### config.mk
export PLATFORM = asap7
export DESIGN_NAME = display_bcd_ctrl
export DESIGN_NICKNAME = d
export VERILOG_FILES = /design/src/rtl/display_bcd_ctrl_pkg.sv /design/src/rtl/display_bcd_ctrl_divide10.sv /design/src/rtl/display_bcd_ctrl.sv
export SDC_FILE = /design/constraint.sdc
export NUM_CORES = 1
export LEC_CHECK = 0
export BUFFER_PORTS_ARGS = -buffer_cell BUFx2_ASAP7_75t_R
export CORE_UTILIZATION = 54
export CORNER = TC
export DETAILED_ROUTE_END_ITERATION = 12
export GPL_TIMING_DRIVEN = 0
export PLACE_DENSITY = 0.74
export SETUP_SLACK_MARGIN = 50.0
export SLEW_MARGIN = 20
export SYNTH_ARGS = -nofsm -noshare
export SYNTH_HDL_FRONTEND = slang
export SYNTH_HIERARCHICAL = 1
export SYNTH_MINIMUM_KEEP_SIZE = 0
export SYNTH_SLANG_ARGS = --single-unit
### constraint.sdc
# times in ps, capacitances in fF
create_clock -name clk -period 250 [get_ports clk]
set_clock_uncertainty 5 [all_clocks]
set_input_delay 25 -clock clk [delete_from_list [all_inputs] [get_ports clk]]
set_output_delay 25 -clock clk [all_outputs]
set_load 2 [all_outputs]
### src/rtl/display_bcd_ctrl_pkg.sv
// Shared display types and constants for the binary-to-BCD sequencer.
package display_bcd_ctrl_pkg;

    typedef enum logic [1:0] {
        IDLE  = 2'd0,
        START = 2'd1,
        WAIT  = 2'd2,
        DONE  = 2'd3
    } state_t;

    localparam int          DIGITS    = 4;
    localparam logic [13:0] MAX_VALUE = 14'd9999;
    localparam int          NIBBLE    = 4;

    // Leading-zero mask; the ones digit is never blanked so zero shows "0".
    function automatic logic [3:0] blank_of(input logic [15:0] d);
        logic [3:0] b;
        b[3] = (d[15:12] == 4'd0);
        b[2] = b[3] && (d[11:8] == 4'd0);
        b[1] = b[2] && (d[7:4] == 4'd0);
        b[0] = 1'b0;
        return b;
    endfunction

endpackage

### src/rtl/display_bcd_ctrl_divide10.sv
// Iterative restoring divide-by-10 of a 14-bit value, one quotient bit per cycle.
// ready drops the cycle after start is sampled and rises when results are valid.
module divide10 (
    input  logic        clk,
    input  logic        rst,
    input  logic        start,
    input  logic [13:0] value,
    output logic [9:0]  quotient,
    output logic [3:0]  remainder,
    output logic        ready
);

    logic [13:0] dvd;
    logic [9:0]  quo;
    logic [3:0]  rem;
    logic [3:0]  cnt;
    logic        rdy;
    logic [4:0]  trial;
    logic [4:0]  diff;
    logic        ge;

    assign trial = {rem, dvd[13]};
    assign ge    = (trial >= 5'd10);
    assign diff  = trial - 5'd10;

    always_ff @(posedge clk) begin
        if (rst) begin
            dvd <= '0;
            quo <= '0;
            rem <= '0;
            cnt <= '0;
            rdy <= 1'b0;
        end else if (start) begin
            dvd <= value;
            quo <= '0;
            rem <= '0;
            cnt <= 4'd14;
            rdy <= 1'b0;
        end else if (cnt != 4'd0) begin
            dvd <= {dvd[12:0], 1'b0};
            quo <= {quo[8:0], ge};
            rem <= ge ? diff[3:0] : trial[3:0];
            cnt <= cnt - 4'd1;
            rdy <= (cnt == 4'd1);
        end
    end

    assign quotient  = quo;
    assign remainder = rem;
    assign ready     = rdy;

endmodule

### src/rtl/display_bcd_ctrl.sv
// Sequences divide10 four times to turn a binary value into display BCD digits.
// Published digits/blank/ovf only move on the edge that enters DONE.
module display_bcd_ctrl #(
    parameter int          DIGITS    = display_bcd_ctrl_pkg::DIGITS,
    parameter logic [13:0] MAX_VALUE = display_bcd_ctrl_pkg::MAX_VALUE
) (
    input  logic                           clk,
    input  logic                           rst,
    input  logic [13:0]                    value,
    input  logic                           convert,
    output logic                           busy,
    output logic                           done,
    output logic [DIGITS*display_bcd_ctrl_pkg::NIBBLE-1:0] digits,
    output logic [DIGITS-1:0]              blank,
    output logic                           ovf
);

    import display_bcd_ctrl_pkg::*;

    state_t      state;
    state_t      state_nx;
    logic [13:0] cur;
    logic [1:0]  idx;
    logic [15:0] scratch;
    logic [15:0] merged;
    logic        div_start;
    logic [13:0] div_value;
    logic [9:0]  quotient;
    logic [3:0]  remainder;
    logic        ready;
    logic        accept;
    logic        over;
    logic        last;
    logic        step;

    assign accept = (state == IDLE) && convert;
    assign over   = (value > MAX_VALUE);
    assign last   = (idx == 2'(DIGITS - 1));
    assign step   = (state == WAIT) && ready;

    divide10 u_div (
        .clk       (clk),
        .rst       (rst),
        .start     (div_start),
        .value     (div_value),
        .quotient  (quotient),
        .remainder (remainder),
        .ready     (ready)
    );

    always_ff @(posedge clk) begin
        if (rst) state <= IDLE;
        else     state <= state_nx;
    end

    always_comb begin
        state_nx = state;
        unique case (state)
            IDLE:  if (convert) state_nx = over ? DONE : START;
            START: state_nx = WAIT;
            WAIT:  if (ready) state_nx = last ? DONE : START;
            DONE:  state_nx = IDLE;
            default: state_nx = IDLE;
        endcase
    end

    always_comb begin
        busy      = (state != IDLE);
        done      = (state == DONE);
        div_start = (state == START);
        div_value = cur;
    end

    // Scratch with the incoming remainder dropped into nibble idx.
    always_comb begin
        merged = scratch;
        unique case (idx)
            2'd0: merged[3:0]   = remainder;
            2'd1: merged[7:4]   = remainder;
            2'd2: merged[11:8]  = remainder;
            2'd3: merged[15:12] = remainder;
            default: merged = scratch;
        endcase
    end

    always_ff @(posedge clk) begin
        if (rst) begin
            cur     <= '0;
            idx     <= '0;
            scratch <= '0;
            digits  <= '0;
            blank   <= 4'b1110;
            ovf     <= 1'b0;
        end else begin
            unique case (1'b1)
                accept && over: begin
                    digits <= 16'h9999;
                    blank  <= blank_of(16'h9999);
                    ovf    <= 1'b1;
                end
                accept && !over: begin
                    cur     <= value;
                    idx     <= '0;
                    scratch <= '0;
                end
                step: begin
                    scratch <= merged;
                    cur     <= {4'b0, quotient};
                    if (last) begin
                        digits <= merged;
                        blank  <= blank_of(merged);
                        ovf    <= 1'b0;
                    end else begin
                        idx <= idx + 2'd1;
                    end
                end
                default: ;
            endcase
        end
    end

endmodule

=== Word level (Yosys, flattened, before mapping) ===
Cells that the tools add are included.
W data, S select, Z words.

* Bitwise logic cells: 0
* Shift-type cells: 0
* Multiply operators: 0
* Multiplexer cells: 24
* Reduce and logical (&&, ||, !) cells: 21
* Div/mod/pow operators: 0
* $lt $le $gt $ge: 2
* Add/sub/neg operators: 3
* Equality and inequality tests: 11

{| class="wikitable"
|+ Operators with widths
! operator !! count
|-
| $pmux W16 S2 || 2
|-
| $mux W4 || 8
|-
| $mux W14 || 2
|-
| $pmux W14 S2 || 1
|-
| $mux W16 || 1
|-
| $gt A14 B14 Y1 const B || 1
|-
| $logic_not A4 Y1 || 3
|-
| $mux W2 || 5
|-
| $eq A2 B2 Y1 const B || 4
|-
| $pmux W2 S4 || 1
|-
| $pmux W4 S2 || 1
|-
| $reduce_bool A2 Y1 || 4
|-
| $logic_and A1 B1 Y1 || 6
|-
| $ne A2 B2 Y1 const B || 3
|-
| $reduce_and A2 Y1 || 3
|-
| $ge A5 B4 Y1 const B || 1
|-
| $eq A2 B1 Y1 const B || 2
|-
| $eq A4 B1 Y1 const B || 1
|-
| $logic_not A2 Y1 || 2
|-
| $pmux W2 S2 || 1
|-
| $reduce_bool A4 Y1 || 1
|-
| $sub A4 B1 Y4 const B || 1
|-
| $sub A4 B4 Y4 const B || 1
|-
| $add A2 B1 Y2 const B || 1
|-
| other kinds (5) || 5
|}

* Input port bits: 17
* Memory bits (read-only): 0
* Bits in writable memories: 0
* Register bits after elaboration: 88
* Bits in latches: 0
* Word-level logic and storage cells: 74
* Memories: 0
* Output and inout bits: 23

=== Depth between registers and ports, before layout ===
Gate-level depths: netlist of the first run.

* Depth after elaboration: 7
* Mapped depth: 8

=== Hierarchy ===
Netlist of the first run, hierarchy kept.

{| class="wikitable"
|+ Modules (own cells, without submodules)
! module !! cells an instance !! area an instance (µm²) !! seq. area each (µm²) !! instances
|-
| display_bcd_ctrl || 334 || 42.092 || 15.746 || 1
|-
| divide10 || 185 || 23.692 || 9.623 || 1
|}

=== Least setup slack after synthesis of the first run ===
No wires, ideal clock.

* Path kind: register to register
* From: register u_div.rem[2] (netlist: u_div/remainder[2])
* To: register blank[1]
* Period minus slack after synthesis: 267.7 ps
* Data required time: 224.7 ps
* Cell stages (with the launch flop): 7
* Path slack: -17.7 ps
* Path buffers: 0
* Arrival time: 242.4 ps
* Cell sequence: DFFHQNx1 INVx1 NOR2x1 AO21x1 AND4x1 AND5x2 AO221x2

* Cells in the longest elaborated chain, start to end: 6
* Elaborated cells on any way between the ends: 10

{| class="wikitable"
|+ Ends and longest elaborated chain
! element !! RTL line !! text
|-
| start: declaration || display_bcd_ctrl_divide10.sv:15 || <nowiki>logic [3:0] rem;</nowiki>
|-
| start signal: assignment || display_bcd_ctrl_divide10.sv:42 || <nowiki>rem <= ge ? diff[3:0] : trial[3:0];</nowiki>
|-
| $mux W4 || display_bcd_ctrl.sv:77 || <nowiki>unique case (idx)</nowiki>
|-
| $logic_not A4 Y1 (on tied branches) || display_bcd_ctrl_pkg.sv:18, display_bcd_ctrl_pkg.sv:19 ||
|-
| $logic_and A1 B1 Y1 || display_bcd_ctrl_pkg.sv:19 || <nowiki>b[2] = b[3] && (d[11:8] == 4'd0);</nowiki>
|-
| $logic_and A1 B1 Y1 (*) || display_bcd_ctrl_pkg.sv:20 || <nowiki>b[1] = b[2] && (d[7:4] == 4'd0);</nowiki>
|-
| $mux W4 (*) || display_bcd_ctrl.sv:109 || <nowiki>if (last) begin</nowiki>
|-
| $pmux W4 S2 (*) || display_bcd_ctrl.sv:95 || <nowiki>unique case (1'b1)</nowiki>
|-
| end signal: assignment || display_bcd_ctrl.sv:98 || <nowiki>blank <= blank_of(16'h9999);</nowiki>
|-
| end signal: assignment || display_bcd_ctrl.sv:111 || <nowiki>blank <= blank_of(merged);</nowiki>
|-
| end: declaration || display_bcd_ctrl.sv:14 || <nowiki>output logic [DIGITS-1:0] blank,</nowiki>
|}

Mark *: on every way between the ends. The rest lies on a longest branch, timed or not. The select of a mux whose other input is x is not followed.
A chain may end at the register's enable or synchronous reset.

=== Worst setup path in the final report of the first run ===
* From: register idx[0]
* To: register blank[1]

* Cells in the longest elaborated chain, start to end: 7
* Elaborated cells on any way between the ends: 15

{| class="wikitable"
|+ Ends and longest elaborated chain
! element !! RTL line !! text
|-
| start: declaration || display_bcd_ctrl.sv:23 || <nowiki>logic [1:0] idx;</nowiki>
|-
| start signal: assignment || display_bcd_ctrl.sv:114 || <nowiki>idx <= idx + 2'd1;</nowiki>
|-
| $eq A2 B2 Y1 (on tied branches) || display_bcd_ctrl.sv:38, display_bcd_ctrl.sv:77 ||
|-
| $mux W4 || display_bcd_ctrl.sv:77 ||
|-
| $logic_not A4 Y1 (on tied branches) || display_bcd_ctrl_pkg.sv:18, display_bcd_ctrl_pkg.sv:19 ||
|-
| $logic_and A1 B1 Y1 || display_bcd_ctrl_pkg.sv:19 ||
|-
| $logic_and A1 B1 Y1 || display_bcd_ctrl_pkg.sv:20 ||
|-
| $mux W4 || display_bcd_ctrl.sv:109 ||
|-
| $pmux W4 S2 || display_bcd_ctrl.sv:95 ||
|}

Parallel ways exist; a longest one is shown, timed or not. The select of a mux whose other input is x is not followed.

==> out/results.ini, run 1 <==
[run_status]
run_status = finished with violations
violations = setup timing

[power_and_ir_drop]
power.switching_mw = 0.323
power_density_nw_per_um2 = 13500
p_int_mw = 0.783
pwr-share-clk_pct = 24.2
total_leakage_power_nw = 88.8
vdd.ir_drop.worst_v = 0.00657
power_frac_seq_pct = 43.1
sw_frac_of_total_pct = 29.2
power.combinational.fraction_pct = 32.7

[synth]
yosys-top-cells-count = 87 x DFFHQNx1, 78 x INVx1, 35 x AND2x2, 33 x OR3x1, 29 x OA211x2
syn-cell-area_sq_um = 65.8
postSynth.topFlopCell = DFFHQNx1
yosysTopAreaCell = DFFHQNx1
synth_largest_type_area_fraction_pct = 38.6
synth_sequential_area_ratio_pct = 38.6
yosys.cell_types.count = 39
yosys_warnings = 33
yosys.cell_count.top_type = DFFHQNx1
ys_top_cells_by_area = DFFHQNx1 39%, INVx1 5.2%, OA211x2 5.1%, AND2x2 4.7%, OR3x1 4.4%
ys_async_sr_fraction_pct = 0
synth_fp_nets = 536
syn-instance-count = 519
synthesized_area_per_cell_sq_um = 0.127
ys_ff_latch = 87

[critical_path]
critical_path_peak_fanout = 5
arrival_ps = 313
worstRegToRegCells = 6
slowest_stage = DFFHQNx1
r2r_start = idx[0]
cp_data_required_time_ps = 298
cp-start-kind = register
crit_path_start = idx[0]
path_cells = BUFx6f, OA21x2, AO21x1, AND4x1, AND5x2, AO221x2
worst_setup_path_end_kind = register
crit_type = register to register
r2r_setup_slack_ps = -16
ff_to_ff_end = blank[1]
critical-path-max-stage-delay_ps = 75

[clocking]
cts.sinks = 87
clk_pin_slew_ps = 27
clk_root_buffer_cell = BUFx4
cts-root-to-sink-buffers = 2
cts_inserted_buffers = 9
clk-insertion-delay-late_ps = 65
h-tree-depth = 3
tritoncts = done

[sta]
maxSlewViolCount = 0
number_of_hold_slack_violations_in_the_final_timing_report = 0
setup_tns_ps = -134
setup_viol_count_final = 21
upper_clock_frequency_limit_ghz = 3.76
worst_slew_margin_rel_pct = 76.2
fin_crit_sh_pct = 106
timing.final.ws_setup_ps = -15.6
final_period_minus_worst_setup_slack_ps = 266
worst-slew-pin-transition_ps = 76.2
setup_repair_after_global_routing_missed_its_margin = yes

[die]
floorplan.core_area_sq_um = 118
num_io_pins = 40
core.rowCount = 40
die-width_um = 13.0
initial_core_util_pct = 55.6
chipHeight_um = 13.0
die_area_sq_um = 170

[run]
drv.max_cap_violation_count = 0

[global_route]
first_global_vias = 4466
grt_pass1_wl_um = 2180
grt-ovfl-total = 0
grt_start_max_net_pins = 14
track_usage_pct = 10.2

[placement]
io_buffer_count = 38
gp_routability_congestion = 0.559
place_hpwl_um = 936

[route]
avg_wl_per_cell_um = 2.00
first_pass_iters = 4
vias = 4925
drt_iter0_markers = 93
route.antenna.remaining_nets = 0
drt_drc_violations_left = 0
vias_per_cell = 6.98
drt_wl_total_um = 1410

[hold_path]
hold_path_class = primary input to register
hold_path_end = cur[13]
holdCritStartpoint = value[13]
timing.hold.worst_path_depth = 4

[finish]
num-fill-cells = 593
area_grow_syn2layout_pct = 24.4
num-nets-final = 638
final_layout_size_suffix_gt1_share_pct = 44.6
insertedDiodeCount = 0
fin_util_pct = 69.1

-- area by class of cell --
cell class	count	area, sq um	share of cell area [%]
Buffer	39	5.85	7.15
Tie cell	1	0.0437	0.0535
Clock inverter	1	0.0729	0.0891
Sequential cell	87	25.4	31.0
Clock buffer	15	1.79	2.19
Multi-Input combinational cell	311	33.5	41.0
Inverter	81	3.78	4.62
Timing Repair Buffer	91	9.05	11.1
Tap cell	80	2.33	2.85
-- worst max path at each step --
stage / to / slack (ps) / cells after the start
floorplan: blank[1] / -7 / 6
global placement: blank[1] / -21 / 6
detailed placement: blank[1] / -21 / 6
CTS: digits[1] / -14 / 7
global route: blank[1] / -21 / 6
finish: blank[1] / -16 / 6
-- what timing repair did --
item,in CTS,in global routing
endpoints found under the setup margin,86,87
pin swaps,33,25
hold buffers,7,0
endpoints found under the hold margin,4,0
gates resized for setup,58,24
gates cloned,14,1
setup buffers,22,9
-- kinds of logic after synthesis --
logic type,Yosys count,share of synthesized area (%)
and+or+nand+nor,162,22.5
other,1,0.0665
DFF,87,38.6
buffers and inverters,120,11.6
AOI/OAI and AO/OA,149,27.3
-- layout by cell type (no fill, tap or decap), drive strengths merged --
cell,Yosys,routed
INV,81,82
OR3,33,33
TIELO,1,1
NAND2,26,26
DFFHQN,87,87
OAI22,5,5
AND3,19,19
OA21,28,28
AOI21,23,23
OA211,29,29
AO221,14,14
OR5,1,1
AOI221,1,1
AOI211,10,10
BUF,39,145
AO32,1,1
AO22,2,2
OAI21,12,12
AO33,1,1
AND5,3,3
AND4,4,4
OR2,12,12
NOR2,27,27
OA31,2,2
OR4,1,1
AND2,35,35
AO21,21,21
NAND3,1,1
-- flip-flops by register name, indices dropped and copies added, names as in the netlist --
signal and count:
cur 14, ovf 1, digits 16, idx 2, u_div/quotient 10, state 2
u_div/ready 1, blank 3, u_div/remainder 4, u_div/cnt 4, u_div/dvd 14, scratch 16
-- power groups by stage --
stage | clock network, mW | registers (mW) | logic (mW)
floorplan | 0 | 0.497 | 0.245
global placement | 0 | 0.500 | 0.283
detailed placement | 0 | 0.500 | 0.285
CTS | 0.271 | 0.478 | 0.345
global route | 0.283 | 0.479 | 0.375
finish | 0.268 | 0.477 | 0.361
-- per-layer routing --
metal	vias to the layer above	GRT usage (%)	routed length, um
M6	0	0	0
M3	293	18.8	632
M2	2652	25.8	605
M1	1949	-	-
M4	31	2.64	142
M7	-	0	0
M5	0	3.05	31
-- through the flow --
step | area, sq um | hold slack (ps) | setup WS (ps) | total power [mW] | cells
3_3_place_gp | 72.1 | 50.3 | -21.3 | 0.782 | 637
3_5_place_dp | 72.1 | 50.5 | -20.6 | 0.784 | 637
4_1_cts | 79.7 | 1.28 | -14.0 | 1.09 | 696
5_1_grt | 81.8 | -0.103 | -21.4 | 1.14 | 706
2_1_floorplan | 67.0 | 29.8 | -7.01 | 0.743 | 519
6_report | 81.8 | 3.57 | -15.6 | 1.11 | 706
-- worst max-delay path: cells and delay by family (launching register included) --
kind,cells,cell delay (ps)
flops,1,75
simple gates,2,77
buf+inv,1,29
compound gates,3,67
No activity file was read; power rests on OpenSTA's default activity.
==> run 2: changes to the inputs <==
--- a/config.mk
+++ b/config.mk
@@ -6,11 +6,10 @@
 export NUM_CORES = 1
 export LEC_CHECK = 0
 export BUFFER_PORTS_ARGS = -buffer_cell BUFx2_ASAP7_75t_R
-export CORE_UTILIZATION = 54
+export CORE_UTILIZATION = 55
 export CORNER = TC
 export DETAILED_ROUTE_END_ITERATION = 12
-export GPL_TIMING_DRIVEN = 0
-export PLACE_DENSITY = 0.74
+export PLACE_DENSITY = 0.72
 export SETUP_SLACK_MARGIN = 50.0
 export SLEW_MARGIN = 20
 export SYNTH_ARGS = -nofsm -noshare
==> constraint.sdc (replaced) <==
# times in ps, capacitances in fF
create_clock -name clk -period 270 [get_ports clk]
set_clock_uncertainty 5 [all_clocks]
set_input_delay 27 -clock clk [delete_from_list [all_inputs] [get_ports clk]]
set_output_delay 27 -clock clk [all_outputs]
set_load 2 [all_outputs]
==> run 2 against run 1 <==
  * The flow now finishes without violations
  * Worst setup slack better by 21 ps
  * Non-clock buffer count is 10 lower
  * Sequential power down 7.1%
  * Sequential share of layout area rose by 0.86 points
  * Maximum frequency grew 0.48%
  * Register-to-register slack improved by 21 ps
  * Global-route usage fell by 0.062 points
  * Total power fell by 8.8%
  * Via count fell by 0.22%
  * Cell area decreased by 2.6%
  * Final cell count is 0.71% lower
  * Die area shrank 1.5%
  * Critical path type unchanged
==> out/results.ini, run 2 (synthesis results as in run 1) <==
[critical_path]
r2r_setup_slack_ps = 6
arrival_ps = 314
cp_data_required_time_ps = 320
crit_type = register to register
worst_setup_path_end_kind = register
critical_path_peak_fanout = 6
worstRegToRegCells = 8
cp-start-kind = register

[finish]
fin_util_pct = 67.6
sequential_cell_area_sq_um = 25.4
area_grow_syn2layout_pct = 21.1
num-nets-final = 633
largestRegisters = digits: 16 flops, scratch: 16 flops
multi_input_comb_area_sq_um = 34.1
final_common_cell = DFFHQNx1
most-common-layout-cells = 86 x DFFHQNx1, 73 x INVx1, 50 x BUFx3
insertedDiodeCount = 0
num-fill-cells = 607
final_layout_size_suffix_gt1_share_pct = 44.6

[power_and_ir_drop]
power.switching_mw = 0.299
total_leakage_power_nw = 83.1
post-layout-total-power_mw = 1.01
power.combinational.fraction_pct = 27.9
power_density_nw_per_um2 = 12700
power_frac_seq_pct = 43.9
sw_frac_of_total_pct = 29.6
vdd.ir_drop.worst_v = 0.00984
pwr-share-clk_pct = 28.2
p_int_mw = 0.710

[placement]
gp_routability_congestion = 0.557
place_worst_setup_slack_ps = -1.97
place_hpwl_um = 856
io_buffer_count = 38

[clocking]
tritoncts = done
cts-root-to-sink-buffers = 2
clk-insertion-delay-late_ps = 67
cts.sinks = 87
clk_pin_slew_ps = 27
clk_root_buffer_cell = BUFx4
h-tree-depth = 3
cts_inserted_buffers = 9

[route]
m3_wirelength_um = 631
vias_per_cell = 7.01
vias = 4914
drt_drc_violations_left = 0
first_pass_iters = 4
drt_wl_total_um = 1340
avg_wl_per_cell_um = 1.92
route.antenna.remaining_nets = 0
drt_iter0_markers = 145
drt-m2-wl_um = 558
m4WireLength_um = 134

[sta]
maxSlewViolCount = 0
setup_tns_ps = 0
fin_crit_sh_pct = 97.9
number_of_hold_slack_violations_in_the_final_timing_report = 0
worst_slew_margin_rel_pct = 71.9
timing.final.ws_setup_ps = 5.66
worst-slew-pin-transition_ps = 89.9
finalHoldWorstSlack_ps = 4.78
setup_viol_count_final = 0
upper_clock_frequency_limit_ghz = 3.78
final_period_minus_worst_setup_slack_ps = 264
setup_repair_after_global_routing_missed_its_margin = yes

[global_route]
first_global_vias = 4507
grt_pass1_wl_um = 2190
grt_start_max_net_pins = 21
grt-ovfl-total = 0
track_usage_pct = 10.2

[die]
die_area_sq_um = 167
initial_core_util_pct = 55.8
chipHeight_um = 12.9
floorplan.core_area_sq_um = 118
num_io_pins = 40
die-width_um = 12.9
core.rowCount = 40

[hold_path]
hold_path_class = primary input to register
timing.hold.worst_path_depth = 3

[run]
drv.max_cap_violation_count = 0

[run_status]
run_status = finished, final reports clean

## run 2: path summary, 6_finish.rpt
path	from	endpoint
worst min-delay path	convert	state[0]
worst max register to register	state[0]	scratch[0]
worst max-delay path	state[0]	scratch[0]
worst min register to register	digits[8]	digits[8]
## run 2: repair_timing
action                                  4_1_cts  5_1_grt
hold endpoints to repair                      6        0
resized for setup                            34       14
pin swaps                                    33       18
hold buffers                                  8        0
endpoints found under the setup margin       84       85
gates cloned                                  8        3
setup buffers                                22       10
## run 2: final cells by class
class | instances | area share, %
Tie cell | 1 | 0.0549
Clock inverter | 4 | 0.714
Inverter | 81 | 4.61
Multi-Input combinational cell | 316 | 42.9
Sequential cell | 87 | 31.9
Timing Repair Buffer | 120 | 14.6
Clock buffer | 12 | 2.34
Tap cell | 80 | 2.93
## run 2: power groups by stage
stage / sequential, mW / clock (mW) / combinational, mW
floorplan: 0.460 / 0 / 0.214
global placement: 0.460 / 0 / 0.233
detailed placement: 0.461 / 0 / 0.235
CTS: 0.443 / 0.287 / 0.271
global route: 0.444 / 0.298 / 0.295
finish: 0.443 / 0.284 / 0.282
## run 2: metrics by stage
stage,cells,cell area [sq um]
after floorplan,519,66.4
after global placement,634,70.5
after detailed placement,634,70.5
after CTS,688,78.0
after global routing,701,79.7
final,701,79.7
## run 2: critical path, cell delays in order (launching register included)
cell and delay [ps]:
DFFHQNx2 71, BUFx6f 27, NAND3x2 12, AOI221x1 22, BUFx6f 31, BUFx12f 21, OA21x2 23, OR3x1 28
INVx1 9
## run 2: routing by layer
layer  part of all wire (%)  vias up  global-route usage [%]
M5                      1.4        0                    1.83
M2                       42     2674                    25.0
M3                       47      276                    19.2
M6                        0        0                       0
M1                        -     1946                       -
M4                       10       18                    3.83
M7                        0        -                       0
